**src/rtl/dual_boot_pkg.sv**
```systemverilog
// Shared encodings for the dual-configuration boot sequencer: FSM state codes,
// dual-config IP register map and the bit positions inside those registers.
package dual_boot_pkg;

  // FSM state codes; also exported unchanged on the probe vector.
  localparam logic [2:0] ST_IDLE  = 3'd0;
  localparam logic [2:0] ST_POLL1 = 3'd1;
  localparam logic [2:0] ST_WSEL  = 3'd2;
  localparam logic [2:0] ST_POLL2 = 3'd3;
  localparam logic [2:0] ST_TRIG  = 3'd4;
  localparam logic [2:0] ST_HOLD  = 3'd5;
  localparam logic [2:0] ST_ERR   = 3'd6;

  // Dual-config IP word addresses.
  localparam logic [2:0] ADDR_TRIG = 3'd0;
  localparam logic [2:0] ADDR_SEL  = 3'd1;
  localparam logic [2:0] ADDR_BUSY = 3'd2;

  // Bit positions inside the IP registers.
  localparam int BIT_TRIG    = 0;
  localparam int BIT_SEL_OVR = 0;
  localparam int BIT_SEL     = 1;
  localparam int BIT_BUSY    = 0;

  // Image-select word: overwrite enable plus the chosen image.
  function automatic logic [31:0] sel_word(input logic sel);
    logic [31:0] w;
    w = 32'h0000_0000;
    w[BIT_SEL_OVR] = 1'b1;
    w[BIT_SEL]     = sel;
    return w;
  endfunction

  // Trigger word: only the reconfigure bit set.
  function automatic logic [31:0] trig_word();
    logic [31:0] w;
    w = 32'h0000_0000;
    w[BIT_TRIG] = 1'b1;
    return w;
  endfunction

  // A sequence is in flight in every state except IDLE and ERR.
  function automatic logic state_is_busy(input logic [2:0] st);
    return (st != ST_IDLE) && (st != ST_ERR);
  endfunction

endpackage

```
**src/rtl/dual_boot_seq_req_debounce.sv**
```systemverilog
// req_debounce: qualifies a request level. The level must be seen low at least
// once (armed) and then stay high for STABLE_CYC cycles; a single-cycle pulse is
// produced on the cycle the saturating counter reaches STABLE_CYC.
module req_debounce #(
  parameter int STABLE_CYC = 16
) (
  input  logic i_clk,
  input  logic i_rstn,
  input  logic i_level,
  output logic o_fire
);

  localparam int CNT_W = $clog2(STABLE_CYC + 1);
  localparam logic [CNT_W-1:0] CNT_MAX = CNT_W'(STABLE_CYC);
  localparam logic [CNT_W-1:0] CNT_PRE = CNT_W'(STABLE_CYC - 1);

  logic [CNT_W-1:0] cnt_q, cnt_d;
  logic             armed_q, armed_d;
  logic             fire_q, fire_d;

  // Next-state: saturating count while high, clear while low; arm on any low.
  always_comb begin
    cnt_d   = cnt_q;
    armed_d = armed_q;
    fire_d  = 1'b0;
    if (i_level) begin
      if (cnt_q != CNT_MAX) begin
        cnt_d = cnt_q + CNT_W'(1);
      end else begin
        cnt_d = cnt_q;
      end
      // Pulse aligns with the cycle the count first shows CNT_MAX.
      fire_d = armed_q && (cnt_q == CNT_PRE);
    end else begin
      cnt_d   = {CNT_W{1'b0}};
      armed_d = 1'b1;
    end
  end

  // State registers; disarmed after reset so a level held through reset is ignored.
  always_ff @(posedge i_clk or negedge i_rstn) begin
    if (!i_rstn) begin
      cnt_q   <= {CNT_W{1'b0}};
      armed_q <= 1'b0;
      fire_q  <= 1'b0;
    end else begin
      cnt_q   <= cnt_d;
      armed_q <= armed_d;
      fire_q  <= fire_d;
    end
  end

  assign o_fire = fire_q;

endmodule

```
**src/rtl/dual_boot_seq.sv**
```systemverilog
// dual_boot_seq: drives the MAX10 dual-configuration IP through busy polling,
// image select, busy polling again and the reconfiguration trigger, then waits
// for the device to reload. All bus and status outputs come straight from flops.
module dual_boot_seq
  import dual_boot_pkg::*;
#(
  parameter int STABLE_CYC   = 16,
  parameter int RD_LAT       = 2,
  parameter int POLL_GAP     = 8,
  parameter int POLL_TIMEOUT = 1024,
  parameter int HOLD_CYC     = 50_000_000
) (
  input  logic        i_clk,
  input  logic        i_rstn,
  input  logic        i_reconf_en,
  input  logic        i_conf_sel,
  output logic [2:0]  avm_address,
  output logic        avm_read,
  output logic        avm_write,
  output logic [31:0] avm_writedata,
  input  logic [31:0] avm_readdata,
  output logic        o_busy,
  output logic        o_err,
  output logic [2:0]  o_state
);

  localparam int TMR_W  = $clog2(RD_LAT + POLL_GAP + 1);
  localparam int POLL_W = $clog2(POLL_TIMEOUT + 1);
  localparam int HOLD_W = $clog2(HOLD_CYC + 1);
  localparam logic [TMR_W-1:0]  TMR_SAMPLE = TMR_W'(RD_LAT);
  localparam logic [TMR_W-1:0]  TMR_REREAD = TMR_W'(RD_LAT + POLL_GAP);
  localparam logic [POLL_W-1:0] POLL_MAX   = POLL_W'(POLL_TIMEOUT);
  localparam logic [HOLD_W-1:0] HOLD_LAST  = HOLD_W'(HOLD_CYC - 1);

  logic              req_fire;
  logic [2:0]        state_q, state_d;
  logic              sel_q, sel_d;
  logic [TMR_W-1:0]  tmr_q, tmr_d;
  logic [POLL_W-1:0] poll_cnt_q, poll_cnt_d;
  logic [HOLD_W-1:0] hold_cnt_q, hold_cnt_d;
  logic              rd_q, rd_d;
  logic              wr_q, wr_d;
  logic [2:0]        addr_q, addr_d;
  logic [31:0]       wdata_q, wdata_d;
  logic              busy_q, busy_d;
  logic              err_q, err_d;

  req_debounce #(.STABLE_CYC(STABLE_CYC)) u_debounce (
    .i_clk   (i_clk),
    .i_rstn  (i_rstn),
    .i_level (i_reconf_en),
    .o_fire  (req_fire)
  );

  // Sequencer next-state and bus strobe generation.
  always_comb begin
    state_d    = state_q;
    sel_d      = sel_q;
    tmr_d      = tmr_q;
    poll_cnt_d = poll_cnt_q;
    hold_cnt_d = hold_cnt_q;
    rd_d       = 1'b0;
    wr_d       = 1'b0;
    addr_d     = addr_q;
    wdata_d    = wdata_q;
    err_d      = err_q;
    case (state_q)
      ST_IDLE, ST_ERR: begin
        if (req_fire) begin
          // The image choice is frozen here; later i_conf_sel changes are ignored.
          sel_d      = i_conf_sel;
          err_d      = 1'b0;
          state_d    = ST_POLL1;
          rd_d       = 1'b1;
          addr_d     = ADDR_BUSY;
          tmr_d      = {TMR_W{1'b0}};
          poll_cnt_d = POLL_W'(1);
        end else begin
          state_d = ST_IDLE;
        end
      end
      ST_POLL1, ST_POLL2: begin
        // tmr counts from the read strobe: sample at RD_LAT, re-read after the gap.
        if (tmr_q == TMR_SAMPLE) begin
          if (!avm_readdata[BIT_BUSY]) begin
            wr_d = 1'b1;
            if (state_q == ST_POLL1) begin
              state_d = ST_WSEL;
              addr_d  = ADDR_SEL;
              wdata_d = sel_word(sel_q);
            end else begin
              state_d = ST_TRIG;
              addr_d  = ADDR_TRIG;
              wdata_d = trig_word();
            end
          end else if (poll_cnt_q == POLL_MAX) begin
            state_d = ST_ERR;
            err_d   = 1'b1;
          end else begin
            tmr_d = tmr_q + TMR_W'(1);
          end
        end else if (tmr_q == TMR_REREAD) begin
          rd_d       = 1'b1;
          addr_d     = ADDR_BUSY;
          tmr_d      = {TMR_W{1'b0}};
          poll_cnt_d = poll_cnt_q + POLL_W'(1);
        end else begin
          tmr_d = tmr_q + TMR_W'(1);
        end
      end
      ST_WSEL: begin
        // poll_cnt restarts at 1 because the entry read is issued right away.
        state_d    = ST_POLL2;
        rd_d       = 1'b1;
        addr_d     = ADDR_BUSY;
        tmr_d      = {TMR_W{1'b0}};
        poll_cnt_d = POLL_W'(1);
      end
      ST_TRIG: begin
        state_d    = ST_HOLD;
        hold_cnt_d = {HOLD_W{1'b0}};
      end
      ST_HOLD: begin
        if (hold_cnt_q == HOLD_LAST) begin
          state_d = ST_ERR;
          err_d   = 1'b1;
        end else begin
          hold_cnt_d = hold_cnt_q + HOLD_W'(1);
        end
      end
      default: begin
        // Unused encoding: fail safe into the error state.
        state_d = ST_ERR;
        err_d   = 1'b1;
      end
    endcase
    busy_d = state_is_busy(state_d);
  end

  // Registered state, counters and outputs; reset forces the bus idle at once.
  always_ff @(posedge i_clk or negedge i_rstn) begin
    if (!i_rstn) begin
      state_q    <= ST_IDLE;
      sel_q      <= 1'b0;
      tmr_q      <= {TMR_W{1'b0}};
      poll_cnt_q <= {POLL_W{1'b0}};
      hold_cnt_q <= {HOLD_W{1'b0}};
      rd_q       <= 1'b0;
      wr_q       <= 1'b0;
      addr_q     <= 3'd0;
      wdata_q    <= 32'h0000_0000;
      busy_q     <= 1'b0;
      err_q      <= 1'b0;
    end else begin
      state_q    <= state_d;
      sel_q      <= sel_d;
      tmr_q      <= tmr_d;
      poll_cnt_q <= poll_cnt_d;
      hold_cnt_q <= hold_cnt_d;
      rd_q       <= rd_d;
      wr_q       <= wr_d;
      addr_q     <= addr_d;
      wdata_q    <= wdata_d;
      busy_q     <= busy_d;
      err_q      <= err_d;
    end
  end

  assign avm_address   = addr_q;
  assign avm_read      = rd_q;
  assign avm_write     = wr_q;
  assign avm_writedata = wdata_q;
  assign o_busy        = busy_q;
  assign o_err         = err_q;
  assign o_state       = state_q;

endmodule

```
**config.mk**
```make
export PLATFORM = asap7
export DESIGN_NAME = dual_boot_seq
export DESIGN_NICKNAME = d
export VERILOG_FILES = /design/src/rtl/dual_boot_pkg.sv /design/src/rtl/dual_boot_seq_req_debounce.sv /design/src/rtl/dual_boot_seq.sv
export SDC_FILE = /design/constraint.sdc
export NUM_CORES = 1
export LEC_CHECK = 0
export ABC_AREA = 1
export BUFFER_PORTS_ARGS = -buffer_cell BUFx2_ASAP7_75t_R
export CAP_MARGIN = 20
export CORE_ASPECT_RATIO = 0.6
export CORE_MARGIN = 2
export CORE_UTILIZATION = 36
export CORNER = WC
export CTS_CLUSTER_DIAMETER = 15
export DETAILED_ROUTE_END_ITERATION = 8
export GPL_TIMING_DRIVEN = 1
export PLACE_DENSITY_LB_ADDON = 0.12
export SYNTH_ARGS = -nofsm -noshare
export SYNTH_HDL_FRONTEND = slang
export SYNTH_HIERARCHICAL = 1
export SYNTH_MINIMUM_KEEP_SIZE = 0
export SYNTH_SLANG_ARGS = --single-unit
```
**constraint.sdc**
```tcl
# times in ps, capacitances in fF
create_clock -name i_clk -period 528 [get_ports i_clk]
set_input_delay 105.6 -clock i_clk [delete_from_list [all_inputs] [get_ports i_clk]]
set_output_delay 105.6 -clock i_clk [all_outputs]
set_load 0.5 [all_outputs]
```
**asap7_excerpts/config.mk**
```make
# From asap7/config.mk (excerpt)
# A value set with ?= is a default, which the design's own settings replace.
export DONT_USE_CELLS          = *x1p*_ASAP7* *xp*_ASAP7*
export DONT_USE_CELLS          += SDF* ICG*
export IO_PLACER_H             ?= M4
export IO_PLACER_V             ?= M5
export PLACE_DENSITY ?= 0.60
export MIN_ROUTING_LAYER       ?= M2
export MIN_CLK_ROUTING_LAYER   ?= M4
export MAX_ROUTING_LAYER       ?= M7
```
**asap7_excerpts/tech.lef**
```lef
# From asap7/lef/asap7_tech_1x_201209.lef (excerpt)
LAYER M2
  TYPE ROUTING ;
  DIRECTION HORIZONTAL ;
  WIDTH 0.018 ;
  PITCH 0.045 0.036 ;
END M2
LAYER M3
  TYPE ROUTING ;
  DIRECTION VERTICAL ;
  PITCH 0.036 ;
  WIDTH 0.018 ;
END M3
LAYER M4
  TYPE ROUTING ;
  DIRECTION HORIZONTAL ;
  PITCH 0.048 ;
  WIDTH 0.024 ;
END M4
LAYER M5
  TYPE ROUTING ;
  DIRECTION VERTICAL ;
  PITCH 0.048 ;
  WIDTH 0.024 ;
END M5
LAYER M6
  TYPE ROUTING ;
  DIRECTION HORIZONTAL ;
  PITCH 0.064 ;
  WIDTH 0.032 ;
END M6
LAYER M7
  TYPE ROUTING ;
  DIRECTION VERTICAL ;
  PITCH 0.064 ;
  WIDTH 0.032 ;
  TYPE ROUTING ;
  DIRECTION VERTICAL ;
END M7
# From asap7/lef/asap7sc7p5t_28_R_1x_220121a.lef (excerpt)
SITE asap7sc7p5t
  CLASS CORE ;
  SIZE 0.054 BY 0.270 ;
END asap7sc7p5t
```
**asap7_excerpts/setRC.tcl**
```tcl
# From asap7/setRC.tcl (excerpt)
# kohm/um and fF/um, for estimates until the routed wires are extracted.
set_layer_rc -layer M2 -resistance 4.62311E-02 -capacitance 1.84542E-01
set_layer_rc -layer M3 -resistance 3.63251E-02 -capacitance 1.53955E-01
set_layer_rc -layer M4 -resistance 2.03083E-02 -capacitance 1.89434E-01
set_layer_rc -layer M5 -resistance 1.93005E-02 -capacitance 1.71593E-01
set_layer_rc -layer M6 -resistance 1.18619E-02 -capacitance 1.76146E-01
set_layer_rc -layer M7 -resistance 1.25311E-02 -capacitance 1.47030E-01
set_wire_rc -signal -resistance 3.23151E-02 -capacitance 1.73323E-01
set_wire_rc -clock -resistance 5.13971E-02 -capacitance 1.44549E-01
```
**asap7_excerpts/cells.lib**
```liberty
/* Parts of the Liberty data used for synthesis and timing (excerpt, values as in the source).
   Cells: for some kinds of gate, the type with the most total area after synthesis of run 1. Some
   cells of the worst setup path after synthesis of run 1 are included. Some of that path's arcs
   have their delay table, with only the index points near the path's slews and loads. Units and
   nominal conditions, the same in each file, are given once. Other cells, attributes and tables are
   omitted. */
/* asap7/lib/NLDM/asap7sc7p5t_AO_RVT_SS_nldm_211120.lib.gz */
library (asap7sc7p5t_AO_RVT_SS_nldm_211120) {
  delay_model : table_lookup;
  capacitive_load_unit (1,ff);
  leakage_power_unit : "1pW";
  time_unit : "1ps";
  voltage_unit : "1V";
  nom_temperature : 100;
  nom_voltage : 0.63;
  operating_conditions (PVT_0P63V_100C) {
    process : 1;
    temperature : 100;
    voltage : 0.63;
  }
  lu_table_template (delay_template_7x7_x1) {
    variable_1 : input_net_transition;
    variable_2 : total_output_net_capacitance;
  }
  cell (AOI21x1_ASAP7_75t_R) {
    area : 0.11664;
    pin (Y) {
      direction : output;
      function : "(!A1 * !B) + (!A2 * !B)";
      max_capacitance : 23.04;
      timing () {
        related_pin : "A1";
        timing_sense : negative_unate;
        timing_type : combinational;
        cell_rise (delay_template_7x7_x1) {
          index_1 ("20, 40, 80");
          index_2 ("2.88, 5.76");
          values ( \
            "32.2839, 50.7573", \
            "37.0366, 55.6323", \
            "45.2268, 65.6688" \
          );
        }
      }
    }
    pin (A1) {
      direction : input;
      capacitance : 1.02945;
      rise_capacitance : 1.02081;
      fall_capacitance : 1.02945;
    }
    pin (A2) {
      direction : input;
      capacitance : 0.885352;
      rise_capacitance : 0.885352;
      fall_capacitance : 0.883103;
    }
    pin (B) {
      direction : input;
      capacitance : 1.06635;
      rise_capacitance : 1.06635;
      fall_capacitance : 1.06424;
    }
  }
}
/* asap7/lib/NLDM/asap7sc7p5t_INVBUF_RVT_SS_nldm_220122.lib.gz */
library (asap7sc7p5t_INVBUF_RVT_SS_nldm_211120) {
  lu_table_template (delay_template_7x7_x1) {
    variable_1 : input_net_transition;
    variable_2 : total_output_net_capacitance;
  }
  cell (BUFx2_ASAP7_75t_R) {
    area : 0.0729;
    leakage_power () {
      value : 1885.9;
    }
    pin (Y) {
      direction : output;
      function : "A";
      max_capacitance : 92.16;
    }
    pin (A) {
      direction : input;
      capacitance : 0.5065;
      rise_capacitance : 0.5065;
      fall_capacitance : 0.506375;
    }
  }
  cell (BUFx6f_ASAP7_75t_R) {
    area : 0.1458;
    pin (Y) {
      direction : output;
      function : "A";
      max_capacitance : 184.32;
      timing () {
        related_pin : "A";
        timing_sense : positive_unate;
        timing_type : combinational;
        cell_rise (delay_template_7x7_x1) {
          index_1 ("20, 40, 80");
          index_2 ("5.76, 11.52");
          values ( \
            "29.8465, 36.5101", \
            "36.4116, 43.1712", \
            "45.89, 52.7456" \
          );
        }
      }
    }
    pin (A) {
      direction : input;
      capacitance : 1.11924;
      rise_capacitance : 1.11924;
      fall_capacitance : 1.11802;
    }
  }
  cell (INVx4_ASAP7_75t_R) {
    area : 0.08748;
    pin (Y) {
      direction : output;
      function : "!A";
      max_capacitance : 184.32;
      timing () {
        related_pin : "A";
        timing_sense : negative_unate;
        timing_type : combinational;
        cell_fall (delay_template_7x7_x1) {
          index_1 ("20, 40, 80");
          index_2 ("5.76, 11.52");
          values ( \
            "16.8706, 24.0388", \
            "22.9865, 31.6428", \
            "31.2518, 43.417" \
          );
        }
      }
    }
    pin (A) {
      direction : input;
      capacitance : 2.17094;
      rise_capacitance : 2.17094;
      fall_capacitance : 2.16903;
    }
  }
}
/* asap7/lib/NLDM/asap7sc7p5t_OA_RVT_SS_nldm_211120.lib.gz */
library (asap7sc7p5t_OA_RVT_SS_nldm_211120) {
  lu_table_template (delay_template_7x7_x1) {
    variable_1 : input_net_transition;
    variable_2 : total_output_net_capacitance;
  }
  cell (OA21x2_ASAP7_75t_R) {
    area : 0.10206;
    pin (Y) {
      direction : output;
      function : "(A1 * B) + (A2 * B)";
      max_capacitance : 92.16;
      timing () {
        related_pin : "A1";
        timing_sense : positive_unate;
        timing_type : combinational;
        cell_fall (delay_template_7x7_x1) {
          index_1 ("10, 20, 40");
          index_2 ("1.44, 2.88");
          values ( \
            "37.5927, 42.8843", \
            "39.8877, 45.1951", \
            "44.634, 49.9064" \
          );
        }
      }
    }
    pin (A1) {
      direction : input;
      capacitance : 0.513005;
      rise_capacitance : 0.508331;
      fall_capacitance : 0.513005;
    }
    pin (A2) {
      direction : input;
      capacitance : 0.542924;
      rise_capacitance : 0.542924;
      fall_capacitance : 0.542145;
    }
    pin (B) {
      direction : input;
      capacitance : 0.531608;
      rise_capacitance : 0.531608;
      fall_capacitance : 0.525547;
    }
  }
  cell (OAI21x1_ASAP7_75t_R) {
    area : 0.11664;
    leakage_power () {
      value : 1909.21;
    }
    pin (Y) {
      direction : output;
      function : "(!A1 * !A2) + (!B)";
      max_capacitance : 46.08;
    }
    pin (A1) {
      direction : input;
      capacitance : 1.02824;
      rise_capacitance : 1.02824;
      fall_capacitance : 1.01848;
    }
    pin (A2) {
      direction : input;
      capacitance : 0.874367;
      rise_capacitance : 0.874367;
      fall_capacitance : 0.872499;
    }
    pin (B) {
      direction : input;
      capacitance : 1.16756;
      rise_capacitance : 1.16664;
      fall_capacitance : 1.16756;
    }
  }
}
/* asap7/lib/NLDM/asap7sc7p5t_SEQ_RVT_SS_nldm_220123.lib */
library (asap7sc7p5t_SEQ_RVT_SS_nldm_220123) {
  lu_table_template (delay_template_7x7) {
    variable_1 : input_net_transition;
    variable_2 : total_output_net_capacitance;
  }
  cell (DFFASRHQNx1_ASAP7_75t_R) {
    area : 0.37908;
    leakage_power () {
      value : 4004.39;
    }
    pin (QN) {
      direction : output;
      function : "IQN";
      max_capacitance : 46.08;
      timing () {
        related_pin : "CLK";
        timing_sense : non_unate;
        timing_type : rising_edge;
        cell_rise (delay_template_7x7) {
          index_1 ("5, 10");
          index_2 ("1.44, 2.88, 5.76");
          values ( \
            "83.5419, 97.0244, 119.339", \
            "85.3986, 98.8772, 121.191" \
          );
        }
      }
    }
    pin (CLK) {
      direction : input;
      capacitance : 0.433982;
      rise_capacitance : 0.433982;
      fall_capacitance : 0.433396;
    }
    pin (D) {
      direction : input;
      capacitance : 0.527811;
      rise_capacitance : 0.527811;
      fall_capacitance : 0.521693;
    }
    pin (RESETN) {
      direction : input;
      capacitance : 0.704025;
      rise_capacitance : 0.704025;
      fall_capacitance : 0.701066;
    }
    pin (SETN) {
      direction : input;
      capacitance : 1.02641;
      rise_capacitance : 1.02641;
      fall_capacitance : 1.0259;
    }
    ff (IQN,IQNN) {
      clear : "!SETN";
      clocked_on : "CLK";
      next_state : "!D";
      preset : "!RESETN";
    }
  }
}
/* asap7/lib/NLDM/asap7sc7p5t_SIMPLE_RVT_SS_nldm_211120.lib.gz */
library (asap7sc7p5t_SIMPLE_RVT_SS_nldm_211120) {
  lu_table_template (delay_template_7x7_x1) {
    variable_1 : input_net_transition;
    variable_2 : total_output_net_capacitance;
  }
  cell (NAND2x1_ASAP7_75t_R) {
    area : 0.08748;
    leakage_power () {
      value : 1019.9;
    }
    pin (Y) {
      direction : output;
      function : "(!A) + (!B)";
      max_capacitance : 46.08;
    }
    pin (A) {
      direction : input;
      capacitance : 0.924899;
      rise_capacitance : 0.924899;
      fall_capacitance : 0.89242;
    }
    pin (B) {
      direction : input;
      capacitance : 0.924444;
      rise_capacitance : 0.924352;
      fall_capacitance : 0.924444;
    }
  }
  cell (NAND3x2_ASAP7_75t_R) {
    area : 0.2916;
    pin (Y) {
      direction : output;
      function : "(!A) + (!B) + (!C)";
      max_capacitance : 92.16;
      timing () {
        related_pin : "A";
        timing_sense : negative_unate;
        timing_type : combinational;
        cell_rise (delay_template_7x7_x1) {
          index_1 ("20, 40, 80");
          index_2 ("5.76, 11.52");
          values ( \
            "34.5665, 53.5123", \
            "41.5357, 60.6683", \
            "55.3543, 75.2218" \
          );
        }
      }
    }
    pin (A) {
      direction : input;
      capacitance : 2.46724;
      rise_capacitance : 2.46419;
      fall_capacitance : 2.46724;
    }
    pin (B) {
      direction : input;
      capacitance : 2.40927;
      rise_capacitance : 2.40927;
      fall_capacitance : 2.32231;
    }
    pin (C) {
      direction : input;
      capacitance : 2.20627;
      rise_capacitance : 2.20627;
      fall_capacitance : 2.10353;
    }
  }
  cell (NOR2x1_ASAP7_75t_R) {
    area : 0.08748;
    leakage_power () {
      value : 1352.53;
    }
    pin (Y) {
      direction : output;
      function : "(!A * !B)";
      max_capacitance : 46.08;
      timing () {
        related_pin : "A";
        timing_sense : negative_unate;
        timing_type : combinational;
        cell_fall (delay_template_7x7_x1) {
          index_1 ("40, 80");
          index_2 ("2.88, 5.76");
          values ( \
            "35.9602, 49.8647", \
            "49.1963, 65.5221" \
          );
        }
      }
    }
    pin (A) {
      direction : input;
      capacitance : 0.940205;
      rise_capacitance : 0.913092;
      fall_capacitance : 0.940205;
    }
    pin (B) {
      direction : input;
      capacitance : 0.955654;
      rise_capacitance : 0.955654;
      fall_capacitance : 0.953931;
    }
  }
}
```
# == Cells and area after synthesis of run 1, for the excerpt's cell types ==
# synth_cells_by_type
lib_cell,n,total_area_um2
DFFASRHQNx1,60,22.745
NOR2x1,47,4.112
NAND2x1,44,3.849
OAI21x1,30,3.499
BUFx2,32,2.333
AOI21x1,15,1.750
OA21x2,13,1.327
NAND3x2,3,0.875
BUFx6f,2,0.292
INVx4,2,0.175
other types (28),206,19.493
total,454,60.449

# == Cell delays on the worst setup path before layout of run 1 ==
# No wires, ideal clock.
# synth_path_start
path_type,flip-flop to flip-flop
launch_clk_at_ps,0.0
# synth_arcs
lib_cell,arc,edge_in_out,input_transition_ps,fanout,load_cap_fF,arc_delay_ps
DFFASRHQNx1,CLK->QN,rise->rise,0.0,5,3.80,102.3
NOR2x1,A->Y,rise->fall,74.5,4,4.30,55.3
NAND3x2,A->Y,fall->rise,61.5,6,6.16,50.3
INVx2,A->Y,rise->fall,67.5,4,3.50,31.0
AOI21x1,A1->Y,fall->rise,32.9,2,3.05,36.4
BUFx6f,A->Y,rise->rise,56.4,10,9.54,44.8
INVx4,A->Y,rise->fall,29.8,9,6.97,21.5
OA21x2,A1->Y,fall->fall,23.7,1,1.92,42.6
NOR2x2,B->Y,fall->rise,20.4,1,0.53,13.7
# synth_capture
arrival_ps,397.7
required_time_ps,492.6
path_slack_ps,94.9

==> qor.csv, run 1 <==
stage,metric,value,unit
timing,Worst Tran Pin Value,168.0,ps
drt,routed vias/inst,6.166,
drt,routed vias,3823,
critical_path,worst-path cell chain,NAND2x1 > AND2x2 > OA21x2 > OAI21x1 > INVx4 > NAND2x1 > NAND2x1 > AND3x2,
floorplanning,Die Width,20.73,um
grt,GRT overflow,0,
critical_path,cell mode on critical path,NAND2x1,
placement,dpl cells,602,
grt,first-pass GRT wire length,1881,um
clock_network,worst-skew pair later-pin latency,92,ps
drt,drt pass-1 iters,3,
yosys,Mapped Cells,454,
yosys,Synth Warn #,33,
floorplanning,CORE AREA,161.7,um^2
critical_path,Critical Path Fanout Max,13,
yosys,Avg Inst Size Synth,0.1331,um^2
cells_and_area,flip-flop and latch area,22.74,um^2
critical_path,WP buf/inv,1,
pwr,worst vdd ir,3.807,mV
clock_network,CTS sink cnt,60,
critical_path,Worst Setup Path Type,reg -> reg,
pwr,Static Leak,0.6794,uW
timing,max_slew headroom,47.49,%
drt,DR DRC count,0,
drt,Initial DRC Count,72,
clock_network,# hold bufs at CTS,0,
critical_path,Worst Path Arrival,555,ps
drt,post-route ant nets,0,
placement,post-DP HPWL,909,um
clock_network,CTS tree,done,
clock_network,TritonCTS buffer count,9,
timing,setup tns final,0,ps
floorplanning,Die Area,291.0,um^2
placement,gp weighted congestion,0.5446,
cells_and_area,share of cells above drive strength 1,23.91,%
critical_path,CP Data Required Time,592,ps
hold_path,worst min path class,in -> reg,
timing,max-slew violations,0,
floorplanning,Initial Util,37.39,%
cells_and_area,footprint of the multi-input gates,31.04,um^2
clock_network,Max clock buf depth,2,
yosys,register bit count reported by yosys,60,
cells_and_area,layout filler cell count,840,
timing,FMAX,2037,MHz
yosys,Unique masters post-synth,38,
cells_and_area,fin cells,620,
floorplanning,Core Rows,36,
timing,final setup fails,0,
timing,"Min Clock Period, post-route",490.9,ps
placement,# port buffers,15,
critical_path,CP top delay family,simple AND/OR/NAND/NOR gates,
timing,Fin. Hold Viols,0,
pwr,pwr dens,5937,mW/mm^2
grt,global router's overall resource usage,5.054,%
critical_path,CP Launch Type,register,
timing,unrepaired setup endpoints after global routing,no,
cells_and_area,Nets,579,
placement,dpl ws,3.134,ps
cells_and_area,area delta synth->final,11.26,%
floorplanning,I/O pin count,78,
grt,number of global-route vias before repair,3519,
critical_path,CP endpoint kind,register,
grt,largest net degree at the start of global routing,36,
outcome,status,completed,
clock_network,clk slew on worst S/H paths,33,ps
cells_and_area,diodes inserted,0,
yosys,Synth Cell Area,60.45,um^2
flow_run,max_cap viols,0,
timing,Final Cycle Share,92.97,%
critical_path,slowest cell on the critical path,DFFASRHQNx1,
floorplanning,die outline height,14.04,um
clock_network,CTS root buffer,BUFx4,
timing,post-route setup slack,37.10,ps
drt,final wirelength,1180,um
yosys,"Seq/Total Area, Yosys",37.63,%
drt,post-DR wirelength/cell,1.903,um
clock_network,htree depth,3,
timing,Layout Skew,6.268,ps
critical_path,Crit path largest cell delay,131,ps
==> cell families (layout without fill, tap and decap cells) <==
logic type,Yosys count,after routing,share of synthesized area [%]
compound gates,94,94,17.68
simple gates,182,182,30.46
xor+xnor,12,12,3.208
other cells,3,91,0.2171
flops,60,60,37.63
buf+inv,103,109,10.81
==> layout make-up <==
type	count	area share, %
clock inverter	2	0.2385
clock buffer	14	2.601
inverter	67	5.029
sequential	60	33.82
multi-input combinational	288	46.15
timing repair buffer	26	3.122
tie	91	5.918
tap	72	3.122
==> cell usage after synthesis (all sizes together) <==
master,number,share of area [%]
AOI21,15,2.9
OR3,11,1.6
DFFASRHQN,60,38
AOI211,3,0.87
XOR2,8,2.1
AND2,26,4.0
OR2,2,0.29
NAND3,10,3.3
NOR2,58,9.5
AO21,21,3.1
OAI21,30,5.8
NOR3,5,1.3
BUF,36,5.2
OAI22,10,2.4
NAND2,47,7.1
AOI22,1,0.24
AO22,1,0.22
AND4,3,0.51
OA21,13,2.2
TIEHI,2,0.14
TIELO,1,0.072
INV,67,5.6
AND3,20,2.9
XNOR2,4,1.1
==> power by group <==
part           total [uW]  internal [uW]  switching (uW)
clock                89.0           49.0            40.0
sequential            112           94.2            18.0
combinational         198           73.7             124
==> flip-flops by register name, summed over array words and instances, names as in the netlist <==
| signal | flops |
|---|---|
| avm_writedata | 2 |
| hold_cnt_q | 26 |
| tmr_q | 4 |
| u_debounce/cnt_q | 5 |
| sel_q | 1 |
| poll_cnt_q | 11 |
| o_err | 1 |
| avm_address | 2 |
| u_debounce/armed_q | 1 |
| u_debounce/o_fire | 1 |
| o_state | 3 |
| avm_write | 1 |
| avm_read | 1 |
| o_busy | 1 |
==> stage by stage <==
stage | utilization, % | total power (uW) | hold slack, ps | area [um^2]
6_report | 41.60 | 399.3 | 28.32 | 67.26
5_1_grt | 41.60 | 419.5 | 25.24 | 67.26
4_1_cts | 41.60 | 403.5 | 24.62 | 67.26
3_5_place_dp | 40.29 | 308.9 | 80.58 | 65.13
3_3_place_gp | 40.29 | 307.5 | 82.08 | 65.13
2_1_floorplan | - | 288.9 | 76.06 | 64.30
==> worst reg2reg max path, stage by stage, from the launching register on <==
cell and delay, ps:
DFFASRHQNx1 131, NAND2x1 47, AND2x2 42, OA21x2 46
OAI21x1 50, INVx4 50, NAND2x1 34, NAND2x1 20
AND3x2 45
==> path summary, 6_finish.rpt <==
check                                  from             endpoint  slack (ps)  depth (start not counted)
setup / recovery                 o_state[1]        poll_cnt_q[6]          37                          8
hold / removal                  i_reconf_en   u_debounce/armed_q          28                          2
setup reg to reg                 o_state[1]        poll_cnt_q[6]          37                          8
hold reg to reg            avm_writedata[1]     avm_writedata[1]          81                          1
max in group asynchronous            i_rstn  u_debounce/cnt_q[2]         337                          2
min in group asynchronous            i_rstn     avm_writedata[0]          34                          1
==> layout by cell type (no fill, tap or decap), types with 2 or more instances in the layout <==
| cell type | n |
|---|---|
| DFFASRHQNx1 | 60 |
| TIEHIx1 | 60 |
| INVx1 | 50 |
| NOR2x1 | 47 |
| NAND2x1 | 44 |
| TIELOx1 | 31 |
| OAI21x1 | 30 |
| AND2x2 | 24 |
| BUFx2 | 23 |
| AO21x1 | 20 |
| AND3x1 | 18 |
| AOI21x1 | 15 |
| OA21x2 | 13 |
| NOR2x2 | 11 |
| OR3x1 | 11 |
| INVx2 | 10 |
| OAI22x1 | 10 |
| BUFx4 | 9 |
| NAND3x1 | 7 |
| XOR2x2 | 7 |
| NOR3x1 | 5 |
| INVx3 | 4 |
| XNOR2x2 | 4 |
| NAND2x2 | 3 |
| NAND3x2 | 3 |
| AND4x1 | 3 |
| INVx4 | 3 |
| AOI211x1 | 3 |
| AND2x4 | 2 |
| OR2x2 | 2 |
| AND3x2 | 2 |
| BUFx10 | 2 |
| BUFx8 | 2 |
| BUFx6f | 2 |
==> layer usage <==
layer / routed length [um] / GRT usage (%)
M2: 609 / 13.92
M3: 465 / 7.978
M4: 80 / 1.898
M5: 25 / 1.080
M6: 0 / 0
M7: 0 / 0
==> timing repair <==
action	in CTS	in global routing
resized for setup	0	0
setup buffers	2	0
hold endpoints to repair	0	0
endpoints found under the setup margin	1	0
(Power assumes the default switching activity.)
==> run 2, diff against run 1 <==
- ABC_AREA: 1 -> 0
==> qor.csv, run 2 <==
stage,metric,value,unit
outcome,status,completed,
drt,drt pass-1 iters,4,
timing,hold slack,39.16,ps
critical_path,Worst Setup Path Type,reg -> reg,
clock_network,CTS sink cnt,60,
yosys,Synth Cell Area,49.69,um^2
floorplanning,die outline height,13.10,um
yosys,Unique masters post-synth,30,
timing,Fin. Hold Viols,0,
clock_network,CTS root buffer,BUFx4,
timing,final setup fails,0,
timing,unrepaired setup endpoints after global routing,no,
drt,post-DR wirelength/cell,1.843,um
timing,Final Cycle Share,96.30,%
clock_network,worst-skew pair later-pin latency,89,ps
cells_and_area,Post-Route Utilization,43.08,%
clock_network,CTS tree,done,
pwr,Clock power frac,31.8,%
floorplanning,Die Area,251.1,um^2
cells_and_area,share of cells above drive strength 1,26.07,%
timing,max-slew violations,0,
timing,Worst Tran Pin Value,225.9,ps
timing,Layout Skew,6.140,ps
cells_and_area,area delta synth->final,16.37,%
grt,first-pass GRT wire length,1563,um
pwr,Sequential Power Share,40.0,%
yosys,most frequent cell after synthesis,DFFASRHQNx1,
placement,# port buffers,15,
critical_path,CP Data Required Time,587,ps
pwr,switching fraction of total power,30.90,%
grt,GRT overflow,0,
drt,final wirelength,984,um
critical_path,Worst Path Arrival,567,ps
cells_and_area,diodes inserted,0,
cells_and_area,Nets,500,
cells_and_area,layout filler cell count,733,
yosys,Async SR Flop Fraction,100.0,%
yosys,Avg Inst Size Synth,0.1392,um^2
critical_path,CP endpoint kind,register,
cells_and_area,register with the most flip-flops,hold_cnt_q,
yosys,Synth Warn #,33,
drt,post-route ant nets,0,
clock_network,clk slew on worst S/H paths,30,ps
yosys,Synth area leaders,"DFFASRHQNx1 46%, BUFx2 5.9%, AND3x1 4.6%, NAND2x1 4.2%, OR3x1 4.0%",
floorplanning,Die Width,19.17,um
clock_network,Post-CTS Setup Bufs,0,
cells_and_area,max reg flops,26,
clock_network,# hold bufs at CTS,0,
floorplanning,Core Rows,33,
clock_network,htree depth,3,
placement,post-DP HPWL,739.3,um
hold_path,worst min path class,in -> reg,
drt,DR DRC count,0,
critical_path,CP Launch Type,register,
floorplanning,CORE AREA,134.2,um^2
pwr,worst vdd ir,1.157,mV
pwr,Net Sw Power,80.40,uW
clock_network,post-CTS sizing,0,
yosys,register bit count reported by yosys,60,
yosys,top-area cell type share of the netlist area,45.77,%
yosys,"Seq/Total Area, Yosys",45.77,%
drt,routed vias,3383,
grt,number of global-route vias before repair,3004,
cells_and_area,"commonest non-fill, non-tap cells in the layout","60 x DFFASRHQNx1, 60 x TIEHIx1, 49 x BUFx2",
yosys,cell taking the most area after synthesis,DFFASRHQNx1,
clock_network,TritonCTS buffer count,9,
floorplanning,Initial Util,37.02,%
pwr,P_int,179.2,uW
timing,max_slew headroom,29.40,%
placement,gp weighted congestion,0.5603,
pwr,power share of the combinational group,28.2,%
critical_path,Critical Path Fanout Max,4,
timing,FMAX,1967,MHz
yosys,main flop type after synthesis,DFFASRHQNx1,
floorplanning,I/O pin count,78,
timing,"Min Clock Period, post-route",508.4,ps
pwr,pwr dens,4500,mW/mm^2
drt,routed vias/inst,6.335,
yosys,Mapped Cells,357,
yosys,top post-synthesis cells by count,"60 x DFFASRHQNx1, 40 x BUFx2, 35 x INVx1",
drt,Initial DRC Count,107,
cells_and_area,Largest regs,"hold_cnt_q: 26 flops, poll_cnt_q: 11 flops, u_debounce/cnt_q: 5 flops",
critical_path,reg2reg setup slack,20,ps
pwr,Static Leak,0.6075,uW
clock_network,Max clock buf depth,2,
flow_run,max_cap viols,0,
grt,global router's overall resource usage,4.917,%
grt,largest net degree at the start of global routing,48,
-- run 2: changes by cell type after synthesis, sizes merged, moves of 12 or more --
cell,previous run,this run
NAND2,47,24
OAI21,30,11
OR4,0,20
NOR2,58,8
OR3,11,23
INV,67,37
-- run 2: cell families (layout without fill, tap and decap cells) --
| group | count (synthesis) | count (layout) | synth area share (%) |
|---|---|---|---|
| AO/OA/AOI/OAI | 45 | 45 | 9.595 |
| XOR/XNOR | 18 | 18 | 5.810 |
| buffers and inverters | 78 | 101 | 9.360 |
| flip-flops | 60 | 60 | 45.77 |
| other | 3 | 91 | 0.2641 |
| AND/OR/NAND/NOR | 153 | 153 | 29.20 |
-- run 2: worst max-delay path, cell delays in order (launching register included) --
cell and delay (ps):
DFFASRHQNx1 105, OR4x1 73, OR4x1 78, OR4x1 67, OR4x1 71, XOR2x2 57, AND2x4 27
-- run 2: cell type report --
type                       count  area (um^2)  area share (%)
clock buffer                  15        1.750           3.026
inverter                      37        1.648           2.849
multi-input combinational    216        22.16           38.33
sequential                    60        22.74           39.33
tap                           66        1.925           3.328
tie                           91        3.980           6.884
timing repair buffer          49        3.616           6.253
-- run 2: final timing paths --
path	cells past startpoint	from	to
setup / recovery	6	hold_cnt_q[3]	hold_cnt_q[20]
hold / removal	2	i_reconf_en	u_debounce/armed_q
setup reg to reg	6	hold_cnt_q[3]	hold_cnt_q[20]
hold reg to reg	1	u_debounce/armed_q	u_debounce/armed_q
max in group asynchronous	2	i_rstn	hold_cnt_q[25]
min in group asynchronous	1	i_rstn	hold_cnt_q[10]
-- run 2: metrics by stage --
stage / cell area (um^2) / TNS [ps] / total power (uW) / setup WS [ps] / std cells
6_report: 57.82 / 0 / 260.2 / 19.55 / 534
2_1_floorplan: 53.54 / -4.991 / 161.8 / -4.991 / 445
4_1_cts: 57.82 / 0 / 262.5 / 19.90 / 534
3_3_place_gp: 56.07 / 0 / 178.2 / 26.22 / 519
5_1_grt: 57.82 / 0 / 272.1 / 5.005 / 534
3_5_place_dp: 56.07 / 0 / 178.9 / 25.13 / 519
-- run 2: metal layers --
metal / part of all wire, % / track usage (%) / routed length (um)
M5: 1.8 / 1.177 / 18
M6: 0 / 0 / 0
M7: 0 / 0 / 0
M3: 40 / 7.806 / 390
M2: 51 / 13.28 / 506
M4: 7.0 / 1.983 / 69
-- run 2: power groups by stage --
| stage | sequential (uW) | combinational [uW] | clock, uW |
|---|---|---|---|
| 2_1_floorplan | 109 | 52.5 | 0 |
| 3_3_place_gp | 106 | 72.3 | 0 |
| 3_5_place_dp | 106 | 73.1 | 0 |
| 4_1_cts | 104 | 73.3 | 85.1 |
| 5_1_grt | 105 | 78.0 | 89.0 |
| 6_report | 104 | 73.4 | 82.8 |
